File: config.mk
export PLATFORM = ihp-sg13g2
export DESIGN_NAME = viterbi_frame_ctrl
export DESIGN_NICKNAME = d
export VERILOG_FILES = /design/src/rtl/viterbi_pkg.sv /design/src/rtl/viterbi_ref_pipe.sv /design/src/rtl/viterbi_frame_ctrl.sv
export SDC_FILE = /design/constraint.sdc
export NUM_CORES = 1
export LEC_CHECK = 0
export ABC_AREA = 1
export BUFFER_PORTS_ARGS = -buffer_cell sg13g2_buf_2
export CAP_MARGIN = 20
export CORE_AREA = 18 18 154 157
export DETAILED_ROUTE_END_ITERATION = 10
export DIE_AREA = 0 0 172 175
export HOLD_SLACK_MARGIN = 0.03
export PLACE_DENSITY = 0.79
export SYNTH_ARGS = -nofsm -noshare
export SYNTH_HDL_FRONTEND = slang
export SYNTH_SLANG_ARGS = --single-unit
File: constraint.sdc
create_clock -name clk -period 3 [get_ports clk]
set_clock_uncertainty 0.15 [all_clocks]
set_input_delay 0.6 -clock clk [delete_from_list [all_inputs] [get_ports clk]]
set_output_delay 0.6 -clock clk [all_outputs]
set_load 0.01 [all_outputs]
File: src/rtl/viterbi_pkg.sv
// Shared types and constants for the Viterbi loopback frame controller.
package viterbi_pkg;

  typedef enum logic [2:0] {
    IDLE,
    PAYLOAD,
    TAIL,
    FLUSH,
    DONE
  } state_t;

  typedef struct packed {
    logic tag;
    logic ref_bit;
  } ref_ent_t;

  // x^16+x^14+x^13+x^11+1, right-shifting Fibonacci form
  localparam logic [15:0] LFSR_TAPS    = 16'h002D;
  localparam logic [15:0] DEFAULT_SEED = 16'hACE1;
  localparam logic [1:0]  INJ_MASK     = 2'b10;

  function automatic logic [15:0] lfsr_next(input logic [15:0] s);
    return {^(s & LFSR_TAPS), s[15:1]};
  endfunction

  function automatic logic [15:0] sat_inc(input logic [15:0] v);
    return (v == 16'hFFFF) ? v : v + 16'd1;
  endfunction

endpackage

File: src/rtl/viterbi_ref_pipe.sv
// Latency-matching delay line of {tag, ref_bit} with synchronous clear.
module viterbi_ref_pipe
  import viterbi_pkg::*;
#(
  parameter int unsigned DEPTH = 5
) (
  input  logic     clk,
  input  logic     rst,
  input  logic     clr,
  input  ref_ent_t d,
  output ref_ent_t q
);

  ref_ent_t [DEPTH-1:0] pipe_q;

  always_ff @(posedge clk or negedge rst) begin
    if (!rst) begin
      pipe_q <= '0;
    end else if (clr) begin
      pipe_q <= '0;
    end else begin
      pipe_q <= {pipe_q[DEPTH-2:0], d};
    end
  end

  assign q = pipe_q[DEPTH-1];

endmodule

File: src/rtl/viterbi_frame_ctrl.sv
// Frame sequencer/checker for the Viterbi loopback.
// Define VITERBI_CTRL_ERR_INJ_EN to enable periodic error injection.
module viterbi_frame_ctrl
  import viterbi_pkg::*;
#(
  parameter int unsigned FRAME_LEN  = 256,
  parameter int unsigned TAIL_LEN   = 2,
  parameter int unsigned DEC_LAT    = 16,
  parameter int unsigned INJ_PERIOD = 8
) (
  input  logic        clk,
  input  logic        rst,
  input  logic        start_i,
  input  logic        abort_i,
  input  logic [15:0] seed_i,
  input  logic        dec_bit_i,
  output logic        enc_en_o,
  output logic        enc_bit_o,
  output logic [1:0]  err_mask_o,
  output logic        busy_o,
  output logic        done_o,
  output logic [15:0] bit_err_ct_o,
  output logic [15:0] inj_ct_o
);

  localparam logic [31:0] PAY_LAST   = 32'(FRAME_LEN) - 32'd1;
  localparam logic [31:0] TAIL_LAST  = 32'(TAIL_LEN) - 32'd1;
  localparam logic [31:0] FLUSH_LAST = 32'(DEC_LAT);

  state_t      state_q;
  logic [31:0] cnt_q;
  logic [15:0] lfsr_q;
  logic [15:0] seed_eff;
  logic        start_acc;
  ref_ent_t    pipe_d;
  ref_ent_t    pipe_q;

  assign seed_eff  = (seed_i == 16'h0000) ? DEFAULT_SEED : seed_i;
  assign start_acc = (state_q == IDLE) && start_i && !abort_i;

  always_ff @(posedge clk or negedge rst) begin
    if (!rst) begin
      state_q   <= IDLE;
      cnt_q     <= '0;
      lfsr_q    <= DEFAULT_SEED;
      enc_en_o  <= 1'b0;
      enc_bit_o <= 1'b0;
      busy_o    <= 1'b0;
      done_o    <= 1'b0;
    end else if (abort_i) begin
      state_q   <= IDLE;
      cnt_q     <= '0;
      enc_en_o  <= 1'b0;
      enc_bit_o <= 1'b0;
      busy_o    <= 1'b0;
      done_o    <= 1'b0;
    end else begin
      case (state_q)
        IDLE: begin
          if (start_i) begin
            state_q   <= PAYLOAD;
            cnt_q     <= '0;
            lfsr_q    <= lfsr_next(seed_eff);
            enc_en_o  <= 1'b1;
            enc_bit_o <= seed_eff[0];
            busy_o    <= 1'b1;
          end
        end
        PAYLOAD: begin
          if (cnt_q == PAY_LAST) begin
            cnt_q     <= '0;
            enc_bit_o <= 1'b0;
            if (TAIL_LEN == 0) begin
              state_q  <= FLUSH;
              enc_en_o <= 1'b0;
            end else begin
              state_q  <= TAIL;
            end
          end else begin
            cnt_q     <= cnt_q + 32'd1;
            enc_bit_o <= lfsr_q[0];
            lfsr_q    <= lfsr_next(lfsr_q);
          end
        end
        TAIL: begin
          if (cnt_q == TAIL_LAST) begin
            state_q  <= FLUSH;
            cnt_q    <= '0;
            enc_en_o <= 1'b0;
          end else begin
            cnt_q <= cnt_q + 32'd1;
          end
        end
        FLUSH: begin
          if (cnt_q == FLUSH_LAST) begin
            state_q <= DONE;
            cnt_q   <= '0;
            done_o  <= 1'b1;
          end else begin
            cnt_q <= cnt_q + 32'd1;
          end
        end
        DONE: begin
          state_q <= IDLE;
          done_o  <= 1'b0;
          busy_o  <= 1'b0;
        end
        default: begin
          state_q <= IDLE;
        end
      endcase
    end
  end

  // Only payload bits carry a tag; the tail is encoded but never checked.
  assign pipe_d = '{tag: (state_q == PAYLOAD), ref_bit: enc_bit_o};

  viterbi_ref_pipe #(
    .DEPTH(DEC_LAT + 1)
  ) u_ref_pipe (
    .clk(clk),
    .rst(rst),
    .clr(abort_i),
    .d  (pipe_d),
    .q  (pipe_q)
  );

  always_ff @(posedge clk or negedge rst) begin
    if (!rst) begin
      bit_err_ct_o <= '0;
    end else if (start_acc) begin
      bit_err_ct_o <= '0;
    end else if (!abort_i && pipe_q.tag && (pipe_q.ref_bit != dec_bit_i)) begin
      bit_err_ct_o <= sat_inc(bit_err_ct_o);
    end
  end

`ifdef VITERBI_CTRL_ERR_INJ_EN
  localparam logic [31:0] INJ_LAST = 32'(INJ_PERIOD) - 32'd1;

  logic [31:0] phase_q;

  always_ff @(posedge clk or negedge rst) begin
    if (!rst) begin
      phase_q    <= '0;
      err_mask_o <= '0;
      inj_ct_o   <= '0;
    end else if (abort_i) begin
      err_mask_o <= '0;
    end else if (start_acc) begin
      phase_q    <= '0;
      err_mask_o <= '0;
      inj_ct_o   <= '0;
    end else if (enc_en_o) begin
      if (phase_q == INJ_LAST) begin
        phase_q    <= '0;
        err_mask_o <= INJ_MASK;
        inj_ct_o   <= sat_inc(inj_ct_o);
      end else begin
        phase_q    <= phase_q + 32'd1;
        err_mask_o <= '0;
      end
    end else begin
      err_mask_o <= '0;
    end
  end
`else
  assign err_mask_o = 2'b00;
  assign inj_ct_o   = 16'h0000;
`endif

endmodule

# == Yosys cells after proc, flatten, opt, wreduce, memory -nomap -nowiden ==
# Cells that the tools add are included.
# word_totals
ff_bits,105
latch_bits,0
ram_bits,0
romBits,0
output_inout_bits,38
elab_cells,118
n_memories,0
# op_classes
n_addsub,2
n_mul,0
div_mod_pow,0
magnitude_cmp,0
n_eq_ne,16
n_shift,0
n_mux,33
bitwise_logic,1
reduce_logical,24
# op_table
cell,count
$mux W32,5
$pmux W32 S4,1
$mux W16,6
$mux W34,1
$add A32 B1 Y32 const B,1
$eq A32 B1 Y1 const B,1
$eq A32 B5 Y1 const B,1
$eq A32 B8 Y1 const B,1
$pmux W16 S2,1
$reduce_xor A16 Y1,2
$add A16 B1 Y16 const B,1
$eq A16 B16 Y1 const B,1
$logic_not A16 Y1,1
$mux W3,5
$ne A3 B3 Y1 const B,4
$pmux W3 S4,1
$reduce_bool A3 Y1,4
$reduce_and A2 Y1,5
$mux W1,9
$pmux W1 S2,4
$reduce_and A4 Y1,2
$eq A3 B2 Y1 const B,2
$ne A2 B2 Y1 const B,3
$reduce_bool A5 Y1,1
9 further kinds,13

# == Logic depth before layout (Yosys ltp) ==
# Gate-level depths: netlist (run 1).
# depth
ltp_word,5
mapped_depth,12
ltp_nobuf,12

# == By module ==
# A second synthesis (run 1) with hierarchy kept.
# unflattened
hier_cells,572
area_unflattened_um2,9124.4
# by_module_without_submodules
mod,instances,cells_each,area_each_um2
viterbi_frame_ctrl,1,464,6722.1
viterbi_ref_pipe,1,108,2402.3

# == Least setup slack after synthesis (run 1) ==
# Ideal clock, no wire load.
# synth_timing
kind,input-to-reg
start,input start_i
end,register cnt_q[23]
arrival_ns,1.731
path_slack_ns,0.995
stages,10
n_path_buf,1
cell_sequence,inv_1 > a21oi_2 > nand2b_1 > buf_2 > nand4_1 > nor3_2 > nand3_1 > nor3_2 > nand3_1 > a21oi_1
# synth_via
elab_chain_len,2
# synth_lines
item,line_no,source
from (decl),viterbi_frame_ctrl.sv:13,"input logic start_i,"
$ne A3 B3 Y1 (no source line),--,
$reduce_and A2 Y1 (no source line),--,
to (signal assigned),viterbi_frame_ctrl.sv:80,cnt_q <= cnt_q + 32'd1;
to (signal assigned),viterbi_frame_ctrl.sv:91,cnt_q <= cnt_q + 32'd1;
to (signal assigned),viterbi_frame_ctrl.sv:100,cnt_q <= cnt_q + 32'd1;
to (decl),viterbi_frame_ctrl.sv:31,logic [31:0] cnt_q;
# Every way passes these cells.
# A chain may end at the register's enable or synchronous reset.

# == Worst setup path in the final report (run 1) ==
# layout_timing
start,register cnt_q[0]
end,register lfsr_q[12]
# layout_via
elab_chain_len,3
# layout_lines
item,line_no,source
$eq A32 B8 Y1,viterbi_frame_ctrl.sv:70,if (cnt_q == PAY_LAST) begin
$ne A2 B2 Y1 (no source line),--,
$reduce_and A4 Y1 (no source line),--,
to (signal assigned),viterbi_frame_ctrl.sv:63,lfsr_q <= lfsr_next(seed_eff);
to (signal assigned),viterbi_frame_ctrl.sv:82,lfsr_q <= lfsr_next(lfsr_q);
to (decl),viterbi_frame_ctrl.sv:32,logic [15:0] lfsr_q;
# Every way passes these cells.

==> results.cfg, run 1 <==
[clock_network]
cts_setup_buffers = 0
cts-root-buf = buf_4
clock-sinks = 105
cts_buffers = 17
clockBufferDepth = 2
path_clk_slew_ns = 0.04
clock_latency_ns = 0.34
cts_htree_levels = 4
cts_hold_buf = 0
cts-resized-gates = 0
cts_tree = done

[placed_design]
gp_congestion = 0.4806
dp_hpwl_um = 10850
io_buffers = 40
dp_slack_ns = 0.7996

[global_route]
grt_overflow = 0
grt_pass1_wl_um = 23230
antenna_found_initial = 0
grt_pass1_vias = 3842
track_usage = 0.06516
grt_max_degree = 17

[route]
wl_per_cell_um = 21.96
wirelength_um = 13970
drt-vias-per-instance = 6.017
firstDrtPassIters = 4
drt.antenna.violating_nets = 0
drc = 0
via_count = 3827
initialDrtViolationCount = 171

[sta]
setup_tns_ns = 0
period_minus_slack_ns = 2.009
fin_crit_sh = 0.6696
max_clock_freq_ghz = 0.4978
setup_viol = 0
rsz0062_at_grt = false
final-max-slew-violation-count = 0
slew_headroom = 0.8013
tightest_slew_ns = 0.4983
setup_ws_ns = 0.9911
hold_viol_final = 0
drv_fanout = 1

[worst_setup_path]
arrival_ns = 2.08
path_class = flip-flop to flip-flop
worst_setup_path_end_kind = flip-flop
timing.rr.end = lfsr_q[12]
cp_num_buf_inv = 3
reg2reg_depth = 11
crit_required_ns = 3.07
worst_path_largest_cell_delay_ns = 0.23
cp-start-kind = flip-flop
slowest_stage = dfrbpq_1
cp_max_fo = 7
crit_chain = nand2_2 > nor3_1 > nand2_1 > nor2_1 > inv_1 > nor3_2 > nand3_1 > nand2_1 > buf_1 > buf_1 > mux2_1
critPathTopFamily = simple AND/OR/NAND/NOR gates
r2r_slack_ns = 0.99
r2r_start = cnt_q[0]

[synth]
synth_cell_type_count = 31
synth_area_um2 = 8898
syn_avg_cell_area_um2 = 16.03
synth_commonest_cells = dfrbpq_1 (105), inv_1 (69), nand2_1 (60)
ys_seq_elements = 105
synth_most_common_cell = dfrbpq_1
ys.flop_type = dfrbpq_1
yosys_warnings = 1
synth_top_area_frac = 0.5781
yosysTopAreaCell = dfrbpq_1
ys_seq_area_frac = 0.5781
syn_inst = 555
synth_area_leaders = dfrbpq_1 (58%), nand2_1 (4.9%), nor2_1 (4.5%)

[die]
fp.dieW_um = 172
die_area_um2 = 30100
die_h_um = 175
core_area_um2 = 18420
well_tap_count = 0
num_rows = 36
initial_core_util = 0.4831
io_pins = 59

[cells_and_area]
layout-drive-gt1-share = 0.1148
nFillCells = 1020
n_antenna_cell = 0
seq_area_um2 = 5144
syn_to_final_growth_pct = 10.30
multiInputGateArea_um2 = 3128
nNetsFinal = 652
fin_util = 0.5328

[power_and_ir_drop]
power_switching_uw = 704.5
sw_frac_of_total = 0.2064
p_seq_frac = 0.638
power.density_nw_per_um2 = 347.7
p_comb_frac = 0.147
internal_power_uw = 2707
clock_power_share = 0.215
p_leak_uw = 0.5819
irDropWorstVdd_mv = 3.081

[hold_path]
min_to = u_ref_pipe.pipe_q[24]
min_from = u_ref_pipe.pipe_q[22]
hold_path.class = flip-flop to flip-flop
hold_depth = 1

[status]
outcome = finished, violations left
failed_checks = fanout limit

[run]
drv_cap = 0
## layout make-up
type                    instances  share of cell area
tie cells                      18             0.01331
repair buffers                 73             0.06175
clock buffers                  17             0.03993
inverters                      69             0.03827
multi-input cells             347              0.3187
flip-flops and latches        105              0.5241
clock inverters                 7            0.003882
## stage by stage
stage               total power, uW  instances  hold WS [ns]  cell area, um^2
floorplan                      2540        572       0.09636             9021
global placement               2676        612       0.09882             9384
detailed placement             2696        612        0.1001             9384
CTS                            3431        636        0.1024             9814
global route                   3557        636        0.1125             9814
finish                         3412        636        0.1056             9814
## per-layer routing
layer	part of all wire	wire length [um]	track usage
Metal2	0.57	7963	0.1722
Metal3	0.40	5633	0.09576
Metal4	0.026	360	0
Metal5	0.00072	10	0
## cell families (layout without fill, tap and decap cells)
logic type,count (synthesis),count (layout),synth area share
and+or+nand+nor,257,257,0.2488
muxes,3,3,0.006322
DFF,105,105,0.5781
xor gates and xnor gates,6,6,0.009788
AOI/OAI and AO/OA,81,81,0.08663
buffers and inverters,102,166,0.06954
other,1,18,0.0008157
## flip-flops by register name, summed over array words and instances, names as in the netlist, 2 cells and up
register	cells
u_ref_pipe.pipe_q	32
state_q	3
cnt_q	32
u_ref_pipe.q	2
lfsr_q	16
bit_err_ct_o	16
## power by group through the flow
stage	clock network, uW	registers [uW]	logic, uW
2_1_floorplan	0	2190	354
3_3_place_gp	0	2190	482
3_5_place_dp	0	2200	498
4_1_cts	753	2180	501
5_1_grt	800	2190	569
6_report	735	2180	501
## worst max path at each step
| stage | depth (start not counted) | slack (ns) | to | startpoint |
|---|---|---|---|---|
| final | 11 | 0.99 | lfsr_q[12] | cnt_q[0] |
| after CTS | 11 | 1.00 | lfsr_q[12] | cnt_q[0] |
| after detailed placement | 10 | 0.80 | cnt_q[21] | start_i |
| after global placement | 11 | 0.89 | cnt_q[22] | start_i |
| after floorplan | 10 | 0.99 | cnt_q[23] | start_i |
| after global routing | 11 | 0.79 | lfsr_q[12] | cnt_q[0] |
## placed cells by master, fill, tap and decap left out, types with 11 or more instances in the layout
master      n
o21ai_1    42
inv_1      76
dfrbpq_1  105
nand2b_1   11
nor2_1     55
buf_8      16
nand3_1    22
nor3_1     30
buf_2      42
buf_1      31
a21oi_1    25
nand2_1    60
tielo      18
nor2b_1    41
## worst register-to-register path: cells and delay by family, from the launching register on
family,cells,stage delay (ns)
AND/OR/NAND/NOR,7,0.92
flip-flops,1,0.23
multiplexers,1,0.18
buffers and inverters,3,0.42
No activity file was read; power rests on OpenSTA's default activity.
==> run 2, diff against run 1 <==
--- a/config.mk
+++ b/config.mk
@@ -5,12 +5,12 @@
 export SDC_FILE = /design/constraint.sdc
 export NUM_CORES = 1
 export LEC_CHECK = 0
-export ABC_AREA = 1
+export ABC_AREA = 0
 export BUFFER_PORTS_ARGS = -buffer_cell sg13g2_buf_2
 export CAP_MARGIN = 20
-export CORE_AREA = 18 18 154 157
+export CORE_AREA = 18 18 159 162
 export DETAILED_ROUTE_END_ITERATION = 10
-export DIE_AREA = 0 0 172 175
+export DIE_AREA = 0 0 177 180
 export HOLD_SLACK_MARGIN = 0.03
 export PLACE_DENSITY = 0.79
 export SYNTH_ARGS = -nofsm -noshare
==> constraint.sdc (replaced) <==
create_clock -name clk -period 2 [get_ports clk]
set_clock_uncertainty 0.15 [all_clocks]
set_input_delay 0.4 -clock clk [delete_from_list [all_inputs] [get_ports clk]]
set_output_delay 0.4 -clock clk [all_outputs]
set_load 0.01 [all_outputs]
==> run 2 against run 1 <==
  * The flow still finishes with violations (fanout limit)
  * Via count up 4.9%
  * Sequential cell count stayed put
  * Clock power grew 140%
  * Synthesized cell count down 2.3%
  * Global-route usage increased by 0.24 points
  * Combinational power decreased by 14%
==> results.cfg, run 2 <==
[placed_design]
dp_hpwl_um = 12000
io_buffers = 40
gp_congestion = 0.4646
placed_cells = 595

[hold_path]
hold_path.class = flip-flop to flip-flop

[synth]
synth_top_area_frac = 0.5378
yosys_warnings = 1
ys_seq_elements = 105
synth_area_um2 = 9566
ys.flop_type = dfrbpq_1
yosysTopAreaCell = dfrbpq_1
synth_area_leaders = dfrbpq_1 (54%), nor2b_1 (3.7%), o21ai_1 (3.5%)
syn_inst = 542
syn_avg_cell_area_um2 = 17.65
synth_commonest_cells = dfrbpq_1 (105), nor2_1 (44), nor2b_1 (39)
ys_seq_area_frac = 0.5378
synth_most_common_cell = dfrbpq_1
synth_cell_type_count = 35

[worst_setup_path]
cp_max_fo = 6
crit_path_end = cnt_q[16]
timing.rr.end = cnt_q[16]
reg2reg_depth = 8
crit_required_ns = 2.01
r2r_start = state_q[0]
crit_start = state_q[0]
r2r_slack_ns = 0.35
cp-start-kind = flip-flop
worst_setup_path_end_kind = flip-flop
path_class = flip-flop to flip-flop
arrival_ns = 1.66

[cells_and_area]
n_antenna_cell = 0
nFillCells = 1031
syn_to_final_growth_pct = 12.25
layout-drive-gt1-share = 0.1228
final_common_cell = dfrbpq_1
nNetsFinal = 635
reg_top3 = cnt_q x32, u_ref_pipe.pipe_q x32
finalNonFillerCells = 619
layout_common_cells = dfrbpq_1 (105), nor2_1 (44), buf_1 (43)

[sta]
fin_crit_sh = 0.8254
tightest_slew_ns = 0.4240
drv_fanout = 1
setup_tns_ns = 0
rsz0062_at_grt = false
setup_viol = 0
final-max-slew-violation-count = 0
period_minus_slack_ns = 1.651
hold_viol_final = 0
slew_headroom = 0.8309
max_clock_freq_ghz = 0.6058

[route]
drt.antenna.violating_nets = 0
initialDrtViolationCount = 211
drc = 0
wl_per_cell_um = 25.40
drt-vias-per-instance = 6.486
wirelength_um = 15720
firstDrtPassIters = 4
via_count = 4015

[die]
die_area_um2 = 31860
num_rows = 37
fp.dieW_um = 177
well_tap_count = 0
core_area_um2 = 19670
initial_core_util = 0.4863
die_h_um = 180
io_pins = 59

[global_route]
grt_max_degree = 17
grt_pass1_wl_um = 25820
grt_overflow = 0
track_usage = 0.06756
antenna_found_initial = 0
grt_pass1_vias = 4066

[clock_network]
cts_hold_buf = 0
cts-resized-gates = 0
cts_setup_buffers = 0
path_clk_slew_ns = 0.03
clock_latency_ns = 0.29
clock-sinks = 105
cts_htree_levels = 4
cts-root-buf = buf_8
cts_tree = done
cts_buffers = 17
clockBufferDepth = 2

[status]
outcome = finished, violations left
failed_checks = fanout limit

[run]
drv_cap = 0

[power_and_ir_drop]
p_leak_uw = 0.6243
power.density_nw_per_um2 = 497.6
irDropWorstVdd_mv = 6.939
run 2: cell types whose count changed after synthesis, moves of 11 or more:
cell,delta
inv_1,-45
nand2_1,-40
xnor2_1,+18
nand4_1,+16
nor3_1,-15
mux2_1,+12
nor2_1,-11
or3_1,+11
run 2: final cells by class:
| class | instances | area [um^2] | area share |
|---|---|---|---|
| multi-input cells | 362 | 3837 | 0.3574 |
| repair buffers | 86 | 707.6 | 0.06590 |
| clock inverters | 7 | 38.10 | 0.003549 |
| clock buffers | 17 | 749.3 | 0.06979 |
| flip-flops and latches | 105 | 5144 | 0.4790 |
| inverters | 24 | 130.6 | 0.01217 |
| tie cells | 18 | 130.6 | 0.01217 |
run 2: kinds of logic (layout without fill, tap and decap cells):
group | after synthesis | count (layout) | synth area share
AOI/OAI and AO/OA | 76 | 76 | 0.07698
DFF | 105 | 105 | 0.5378
muxes | 19 | 19 | 0.03699
other | 1 | 18 | 0.0007587
and+or+nand+nor | 236 | 236 | 0.2401
xor gates and xnor gates | 31 | 31 | 0.04704
buffers and inverters | 74 | 134 | 0.06032
run 2: worst min path at each step:
stage	startpoint	end	cells after the start
6_report	u_ref_pipe.pipe_q[3]	u_ref_pipe.pipe_q[5]	1
3_3_place_gp	u_ref_pipe.pipe_q[19]	u_ref_pipe.pipe_q[21]	1
2_1_floorplan	u_ref_pipe.pipe_q[8]	u_ref_pipe.pipe_q[10]	1
5_1_grt	u_ref_pipe.pipe_q[3]	u_ref_pipe.pipe_q[5]	1
3_5_place_dp	u_ref_pipe.pipe_q[16]	u_ref_pipe.pipe_q[18]	1
4_1_cts	u_ref_pipe.pipe_q[3]	u_ref_pipe.pipe_q[5]	1
run 2: stage by stage:
stage	setup WS [ns]	area [um^2]	hold WS [ns]	power, uW	util
detailed placement	0.1715	9950	0.09964	3574	0.5059
global route	0.2016	10740	0.1089	5508	0.5459
global placement	0.2443	9950	0.09986	3557	0.5059
CTS	0.3395	10740	0.09787	5378	0.5459
floorplan	0.4285	9689	0.09636	3453	-
finish	0.3492	10740	0.1074	5343	0.5459
run 2: per-layer routing:
metal	GRT usage	vias to the layer above	wire (um)
Metal5	0	-	0
Metal4	0	0	352
Metal3	0.1019	82	6533
Metal2	0.1757	1864	8836
Metal1	-	2069	-
run 2: worst max-delay path, stage by stage (launching register included):
cell      delay (ns)
dfrbpq_1        0.23
buf_1           0.15
nor4_1          0.10
nor2_1          0.22
buf_1           0.17
buf_1           0.15
nand4_1         0.16
xor2_1          0.13
nor2_1          0.06
run 2: where the power goes:
part           internal (uW)  total [uW]  switching, uW
registers               3050        3120           70.6
logic                    210         432            221
clock network           1210        1790            586
